==> config.mk <==
export PLATFORM = asap7
export DESIGN_NAME = demux_1a8_6b_reg
export DESIGN_NICKNAME = d
export VERILOG_FILES = /design/src/rtl/demux_1a8_6b_reg.sv
export SDC_FILE = /design/constraint.sdc
export NUM_CORES = 1
export LEC_CHECK = 0
export CAP_MARGIN = 20
export CORE_MARGIN = 1
export CORE_UTILIZATION = 50
export CORNER = TC
export CTS_CLUSTER_SIZE = 10
export DETAILED_ROUTE_END_ITERATION = 10
export DONT_BUFFER_PORTS = 1
export PLACE_DENSITY = 0.73
export SYNTH_ARGS = -nofsm -noshare
export SYNTH_HDL_FRONTEND = slang
export SYNTH_SLANG_ARGS = --single-unit
==> constraint.sdc <==
# times in ps, capacitances in fF
create_clock -name clk -period 233 [get_ports clk]
set_input_delay 11.65 -clock clk [delete_from_list [all_inputs] [get_ports clk]]
set_output_delay 11.65 -clock clk [all_outputs]
set_load 1 [all_outputs]
==> src/rtl/demux_1a8_6b_reg.sv <==
// Registered 1-to-8 demultiplexer that steers one data stream into eight hold registers.
// Each channel has a valid flag with consumer ack; the block also keeps a full flag and a sticky overwrite error.
module demux_1a8_6b_reg #(
    parameter int WIDTH = 6
) (
    input  logic               clk,
    input  logic               rst_n,
    input  logic [WIDTH-1:0]   din,
    input  logic [2:0]         sel,
    input  logic               wr_en,
    input  logic               auto_mode,
    input  logic               clr,
    input  logic [7:0]         ack,
    output logic [8*WIDTH-1:0] q_bus,
    output logic [7:0]         vld,
    output logic               full,
    output logic               ovf,
    output logic [2:0]         wptr
);

    logic [WIDTH-1:0] q [8];
    logic [2:0]       tgt;
    logic [7:0]       vld_nxt;
    logic             hit;

    assign tgt = auto_mode ? wptr : sel;
    assign hit = wr_en && vld[tgt] && !ack[tgt];

    // A write to a channel wins over an ack to that channel in the same cycle.
    always_comb begin
        vld_nxt = vld & ~ack;
        if (wr_en) begin
            vld_nxt[tgt] = 1'b1;
        end
    end

    always_ff @(posedge clk or negedge rst_n) begin
        if (!rst_n) begin
            for (int i = 0; i < 8; i++) begin
                q[i] <= '0;
            end
        end else if (clr) begin
            for (int i = 0; i < 8; i++) begin
                q[i] <= '0;
            end
        end else if (wr_en) begin
            q[tgt] <= din;
        end
    end

    always_ff @(posedge clk or negedge rst_n) begin
        if (!rst_n) begin
            vld <= '0;
        end else if (clr) begin
            vld <= '0;
        end else begin
            vld <= vld_nxt;
        end
    end

    always_ff @(posedge clk or negedge rst_n) begin
        if (!rst_n) begin
            wptr <= '0;
            ovf  <= 1'b0;
        end else if (clr) begin
            wptr <= '0;
            ovf  <= 1'b0;
        end else begin
            if (wr_en && auto_mode) begin
                wptr <= wptr + 3'd1;
            end
            if (hit) begin
                ovf <= 1'b1;
            end
        end
    end

    assign full = &vld;

    always_comb begin
        q_bus = '0;
        for (int i = 0; i < 8; i++) begin
            q_bus[WIDTH*i +: WIDTH] = q[i];
        end
    end

endmodule

* After elaboration in Yosys (flattened, before gate mapping)
Index checks and enable logic that the tools add are counted.
** Storage, ports and cells
- Register bits :: 60
- Output and inout bits :: 61
** Cells by class
- $lt $le $gt $ge :: 4
- Reduce and logical (&&, ||, !) cells :: 10
- Add/sub/neg operators :: 1
- Mux-type cells :: 18
- Bitwise operators :: 4
** Operators with widths (count)
- 48-bit 2-to-1 mux :: 2
- 48-bit bitwise mux :: 1
- 6-bit demux with 3-bit select :: 1
- 8-bit 2-to-1 mux :: 2
- 3-bit 2-to-1 mux :: 3
- 8-bit AND :: 1
- 8-bit NOT :: 1
- 8-bit bitwise OR :: 1
- 8-bit AND reduction :: 1
- 1-bit binary-select mux with 3-bit select :: 2
- 6-bit 2-to-1 mux :: 1
- 2-bit nonzero test :: 3
- 1-bit logical AND :: 5
- 1-bit 2-to-1 mux :: 5
- 4-bit >= comparator (second input constant) :: 1
- 3-bit by 4-bit < comparator with 1-bit output (second input constant) :: 1
- 4-bit by 1-bit < comparator with 1-bit output (second input constant) :: 1
- 3-bit NOT with 4-bit output :: 1
- 3-bit by 1-bit adder with 3-bit output (second input constant) :: 1
- 1-bit demux with 3-bit select :: 1
- 3-bit by 1-bit >= comparator with 1-bit output (second input constant) :: 1
- 1-bit logical NOT :: 1

* Longest topological paths before layout
Gate-level depths: netlist of the first run.
- Word-level depth :: 9
- Mapped depth :: 7
- Depth with buffers taken out :: 5

* Worst setup path after synthesis of the first run
No wires, ideal clock.
- Path kind :: register to register
- Start point :: reg wptr[0]
- End point :: reg q (netlist bit q_bus[19])
- Arrival :: 244.1 ps
- Slack :: -31.0 ps
- Stages on the path, launching flop included :: 7
- Data required time :: 213.1 ps
- Clock period less this slack :: 264.0 ps
- Buffers on the path :: 2
- Library setup time :: 19.9 ps
- Path through :: DFFASRHQNx1 NAND2x1 BUFx3 AND3x1 BUFx2 AO21x1 OA211x2
** Between the ends
- Cells in the longest elaborated chain, start to end :: 9
- Elaborated cells between the ends (all ways) :: 10
** Ends and longest elaborated chain
- from (decl) :: RTL line 18 : output logic [2:0] wptr
- from (signal assigned) :: RTL line 70 : wptr <= wptr + 3'd1;
- 3-bit 2-to-1 mux * :: RTL line 26 : assign tgt = auto_mode ? wptr : sel;
- 3-bit NOT with 4-bit output (implied by the code) * :: RTL line 47 : q[tgt] <= din;
- 4-bit >= comparator (implied by the code) / 4-bit by 1-bit < comparator with 1-bit output (equally long branches) :: RTL line 47
- 1-bit logical AND (implied by the code) :: RTL line 47
- 6-bit 2-to-1 mux (implied by the code) :: RTL line 47
- 6-bit demux with 3-bit select * :: RTL line 47
- 48-bit bitwise mux * :: RTL line 47
- 48-bit 2-to-1 mux * :: RTL line 46 : end else if (wr_en) begin
- 48-bit 2-to-1 mux * :: RTL line 42 : end else if (clr) begin
- to (signal, indexed assignment) :: RTL line 47
- to (decl) :: RTL line 21 : logic [WIDTH-1:0] q [8];
Every way passes the cells marked *; elsewhere a longest branch is shown, timed or not. The select of a mux whose other input is x is not followed.
A chain may end at the register's enable or synchronous reset.

* Final worst setup path of the first run
- Start point :: reg wptr[0]
- End point :: reg q (netlist bit q_bus[11])
The elaborated chain is that of the path after synthesis.

==> results of run 1 <==
-- per-stage QoR --
step | hold slack (ps) | utilization (%) | total power, uW | setup TNS, ps
2_1_floorplan | -9.513 | - | 280.3 | -273.9
3_3_place_gp | -8.045 | 57.00 | 286.3 | -39.53
3_5_place_dp | -8.397 | 57.00 | 287.3 | -88.90
4_1_cts | 0.8697 | 65.15 | 538.8 | -176.6
5_1_grt | -0.9021 | 65.97 | 559.1 | -674.6
6_report | 0.4619 | 65.97 | 543.0 | -379.2
-- what timing repair did --
item / 4_1_cts / 5_1_grt
setup endpoints to repair: 46 / 57
setup buffers: 12 / 2
pin swaps: 6 / 6
hold buffers: 49 / 4
hold endpoints to repair: 120 / 5
cloned: 4 / 0
-- cells in the mapped netlist, types with 3 or more instances --
cell type,n,area share [%]
INVx1,66,6.5
DFFASRHQNx1,60,51
OA211x2,50,13
AO21x1,32,6.3
NAND2x1,30,5.9
BUFx2,15,2.5
NOR2x1,10,2.0
OA21x2,9,2.1
AND3x1,8,1.6
OR3x1,6,1.2
AND2x2,5,0.98
AO32x1,3,0.79
AOI21x1,3,0.79
-- critical path, delay by kind of cell, from the launching register on --
family	cells	cell delay, ps
DFF	1	66
and+or+nand+nor	2	63
buffers and inverters	2	54
AOI/OAI and AO/OA	2	46
-- power groups by stage --
stage,Clock (uW),Combinational [uW],Sequential (uW)
2_1_floorplan,0,78.0,202
6_report,224,123,196
4_1_cts,225,118,196
3_5_place_dp,0,84.5,203
3_3_place_gp,0,83.7,203
5_1_grt,233,129,197
-- worst paths after layout --
| check | startpoint | endpoint | slack (ps) | cells after the start |
|---|---|---|---|---|
| worst max-delay path | wptr[0] | q_bus[11] | -16 | 6 |
| worst min-delay path | rst_n | vld[0] | 0.5 | 4 |
| worst max register to register | wptr[0] | q_bus[11] | -16 | 6 |
| worst min register to register | ovf | ovf | 74 | 2 |
| max in group asynchronous | rst_n | q_bus[22] | 185 | 4 |
| min in group clk | ack[3] | vld[3] | 4 | 5 |
-- cells by family after synthesis --
logic type | Yosys count | share of synthesized area (%)
buffers and inverters | 86 | 10.13
AND/OR/NAND/NOR | 64 | 12.86
other | 1 | 0.09839
AO/OA/AOI/OAI | 102 | 25.02
XOR/XNOR | 2 | 0.7215
flip-flops | 60 | 51.16
-- sequential cells by signal, indices dropped and copies added, names as in the netlist --
name	cells
q_bus	48
ovf	1
wptr	3
vld	8
-- layout make-up --
type,count,area (sq um),share of cell area (%)
Tap cell,68,1.983,3.485
Inverter,67,2.960,5.201
Clock buffer,14,1.487,2.613
Sequential cell,60,22.74,39.97
Clock inverter,2,0.1604,0.2818
Timing Repair Buffer,83,7.042,12.38
Multi-Input combinational cell,172,17.90,31.46
Tie cell,60,2.624,4.612
-- per-layer routing --
| metal | GRT usage (%) | vias to the layer above |
|---|---|---|
| M1 | - | 1272 |
| M2 | 23.30 | 1982 |
| M3 | 20.29 | 328 |
| M4 | 4.448 | 58 |
| M5 | 2.892 | 0 |
| M6 | 0 | 0 |
| M7 | 0 | - |
==> flow_summary_export.csv, run 1 <==
group,metric,value,unit
run_status,status,"finished with violations",
run_status,violations,"setup timing",
drt,firstDrtPassIters,4,
drt,routed_via_density,6.920,
cells_and_area,n_antenna_cell,0,
yosys,ys_types,26,
cells_and_area,final_area,56.91,sq um
timing,fmax,4014,MHz
placed_design,place_congestion,0.5701,
power,p_int,357.2,uW
drt,wl_per_cell,2.135,um
setup_path,cp_max_fo,12,
yosys,netlist_area,44.45,sq um
drt,wl_m3,542,um
placed_design,dpl_cell_area,49.16,sq um
cts,path_clk_slew,33,ps
timing,period_minus_slack,249.1,ps
setup_path,max_stage_delay,66,ps
cts,clock_latency,61,ps
timing,setup_violations,46,
drt,ant_nets,0,
yosys,ys_seq_area_share,51.16,%
timing,finClkSkew,4.764,ps
cts,root_buffer,"BUFx2",
power,pwr-share-comb,22.7,%
power,swShare,34.21,%
cts,cts_sinks,60,
timing,drv_slew,0,
floorplan,start_util,51.54,%
timing,slew_headroom,63.35,%
drt,drt_first_iter_violations,109,
placed_design,placedCellCount,439,
power,powerDensity,9543,nW/um^2
global_routing,grt_pass1_wl,1720,um
floorplan,die_area,130.6,sq um
timing,grt_setup_unrepaired,"yes",
cts,cts.path.max_buffers,2,
power,p_seq_share,36.1,%
yosys,synth_area_per_cell,0.1411,sq um
cells_and_area,final_cell_mix,"65 x INVx1, 61 x BUFx2, 60 x DFFASRHQNx1, 60 x TIEHIx1, 50 x OA211x2",
yosys,ys_ff_latch,60,
floorplan,die_h,11.43,um
power,power.switching,185.8,uW
setup_path,start_kind,"flop",
timing,tightest_slew,117.3,ps
setup_path,crit_arrival,294,ps
cells_and_area,fin_nets,475,
setup_path,worstPathRequired,278,ps
drt,drc,0,
global_routing,grtUsageTotal,10.34,%
drt,wirelength,1123,um
placed_design,dpl.hpwl,694.7,um
cts,cts_tree,"done",
run,max_cap_violations,0,
setup_path,crit_chain,"BUFx3, NAND2x2, AND3x2, BUFx6f, AO21x1, OA211x2",
cells_and_area,layout_commonest_cell,"INVx1",
global_routing,grt_pass1_vias,3222,
cells_and_area,drive_gt1_share,39.74,%
cts,numCtsBuffers,9,
timing,finalHoldViolations,0,
setup_path,crit_slowest_cell,"DFFASRHQNx1",
cells_and_area,area_delta_synth_final,28.01,%
timing,setup_ws,-16.13,ps
floorplan,core,86.26,sq um
drt,wl_m2,380,um
cts,h-tree-depth,3,
timing,period_share,106.9,%
setup_path,setup.worst_path.end_class,"flop",
global_routing,grt.overflow.total,0,
worst_hold_path,hp-class,"in -> async",
yosys,yosys_warnings,1,
drt,wl_m4,158,um
yosys,synthFlopType,"DFFASRHQNx1",
drt,highest_layer,"M5",
floorplan,dieWidth,11.43,um
drt,vias,3640,
floorplan,rows,34,
power,leakage,0.04209,uW
cells_and_area,fin_cells,526,
cells_and_area,nFillCells,475,
placed_design,place_ws,-12.38,ps
floorplan,ios,83,
setup_path,worst-setup-path-type,"reg -> reg",
global_routing,grt_max_degree,61,
yosys,async_flop_share,100.0,%
placed_design,portBuffers,0,
yosys,synthCells,315,
power,pwr-share-clk,41.2,%
power,ir_worst_vdd,3.177,mV
No activity file was read; power rests on OpenSTA's default activity.
==> run 2, diff against run 1 <==
Settings changed: REMOVE_ABC_BUFFERS from default to 1.
==> flow_summary_export.csv, run 2 (same netlist as run 1, synthesis figures left out) <==
group,metric,value,unit
run_status,status,"finished with violations",
cts,cts_tree,"done",
cells_and_area,n_antenna_cell,0,
timing,slew_headroom,60.66,%
cts,path_clk_slew,38,ps
placed_design,portBuffers,0,
setup_path,start_kind,"flop",
floorplan,dieWidth,11.43,um
drt,wl_m3,554,um
cts,cts.path.max_buffers,2,
cells_and_area,drive_gt1_share,41.04,%
drt,routed_via_density,6.872,
global_routing,grt_pass1_vias,3304,
global_routing,grtUsageTotal,10.24,%
timing,finalHoldViolations,5,
drt,wirelength,1125,um
timing,fin_hold_ws,-1.991,ps
cts,root_buffer,"BUFx2",
drt,wl_per_cell,2.119,um
floorplan,die_area,130.6,sq um
cells_and_area,largest_reg_flops,48,
drt,ant_nets,0,
floorplan,rows,34,
run_status,violations,"hold timing, setup timing",
cts,cts_sinks,60,
power,leakage,0.04328,uW
cells_and_area,layout_commonest_cell,"BUFx2",
placed_design,place_congestion,0.5588,
floorplan,core,86.26,sq um
drt,wl_m2,370,um
power,ir_worst_vdd,2.979,mV
global_routing,grt.overflow.total,0,
placed_design,dpl_cell_area,50.02,sq um
timing,tightest_slew,125.9,ps
timing,fmax,3965,MHz
cells_and_area,final_cell_mix,"70 x BUFx2, 65 x INVx1, 60 x DFFASRHQNx1, 60 x TIEHIx1, 50 x OA211x2",
setup_path,worstPathRequired,280,ps
drt,highest_layer,"M5",
power,powerDensity,8781,nW/um^2
drt,vias,3649,
cells_and_area,nFillCells,443,
floorplan,die_h,11.43,um
setup_path,worst-setup-path-type,"reg -> reg",
cells_and_area,fin_nets,480,
drt,wl_m4,162,um
drt,firstDrtPassIters,4,
cells_and_area,seq_area,22.74,sq um
drt,drc,0,
cts,clock_latency,65,ps
cts,h-tree-depth,3,
cells_and_area,fin_util,66.90,%
cells_and_area,final_area,57.71,sq um
timing,setup_violations,50,
timing,drv_slew,0,
timing,finClkSkew,6.577,ps
placed_design,dpl.hpwl,728.2,um
timing,grt_setup_unrepaired,"yes",
run,max_cap_violations,0,
worst_hold_path,hp-class,"in -> async",
timing,setup_tns,-646.3,ps
global_routing,grt_pass1_wl,1725,um
setup_path,crit_arrival,299,ps
global_routing,grt_max_degree,61,
cts,numCtsBuffers,9,
setup_path,setup.worst_path.end_class,"flop",
drt,drt_first_iter_violations,114,
setup_path,cp_max_fo,6,
timing,period_share,108.2,%
cells_and_area,multiInputGateArea,17.71,sq um
floorplan,ios,83,
floorplan,start_util,51.54,%
timing,setup_ws,-19.19,ps
cells_and_area,area_delta_synth_final,29.81,%
timing,period_minus_slack,252.2,ps
## run 2: cell types whose count changed in the layout (fill, tap and decap cells not counted), sizes merged
cell	delta
CKINVDC	+1
INV	+4
BUF	+4
AO21	-4
## run 2: metal layers
metal  vias to the layer above  global-route usage [%]
M1                        1274                       -
M2                        1998                   23.07
M4                          53                   3.757
M5                           0                   3.203
M7                           -                       0
M6                           0                       0
M3                         324                   20.36
## run 2: worst paths after layout
check | startpoint | to | slack [ps] | cells after the start
worst min register to register | ovf | ovf | 76 | 2
worst max register to register | wptr[0] | q_bus[31] | -19 | 6
min in group clk | din[3] | q_bus[9] | 4 | 3
worst max-delay path | wptr[0] | q_bus[31] | -19 | 6
max in group asynchronous | rst_n | vld[6] | 181 | 4
worst min-delay path | rst_n | ovf | -2 | 4
## run 2: final cells by class
class                      instances  area share (%)
sequential                        60           39.41
multi-input combinational        168           30.70
timing repair buffer              92           14.22
inverter                          67           5.129
tie                               60           4.548
tap                               68           3.436
clock inverter                     7           1.415
clock buffer                       9           1.137
## run 2: critical path, cell delays in order, from the launching register on
cell and delay, ps:
DFFASRHQNx1 74, AND2x2 30, OR3x1 32, AO21x2 32, BUFx6f 25, NAND2x1 12
OA211x2 28
## run 2: stage by stage
stage               setup WS, ps  instances  power (uW)
detailed placement        -8.430        445       291.8
global route              -25.53        531       522.6
CTS                       -16.03        524       499.8
global placement          -4.627        445       290.4
finish                    -19.19        531       506.7
floorplan                 -44.39        355       270.4
## run 2: what timing repair did
item | 4_1_cts | 5_1_grt
pin swaps | 16 | 22
setup buffers | 5 | 2
setup endpoints to repair | 50 | 58
gates cloned | 2 | 2
hold buffers | 56 | 4
endpoints found under the hold margin | 120 | 9
## run 2: where the power goes
group	leakage [uW]	switching, uW	internal [uW]
Combinational	0.0333	67.6	59.4
Sequential	0.00866	5.87	190
Clock	0.00132	130	53.6
Total	0.0433	203	303
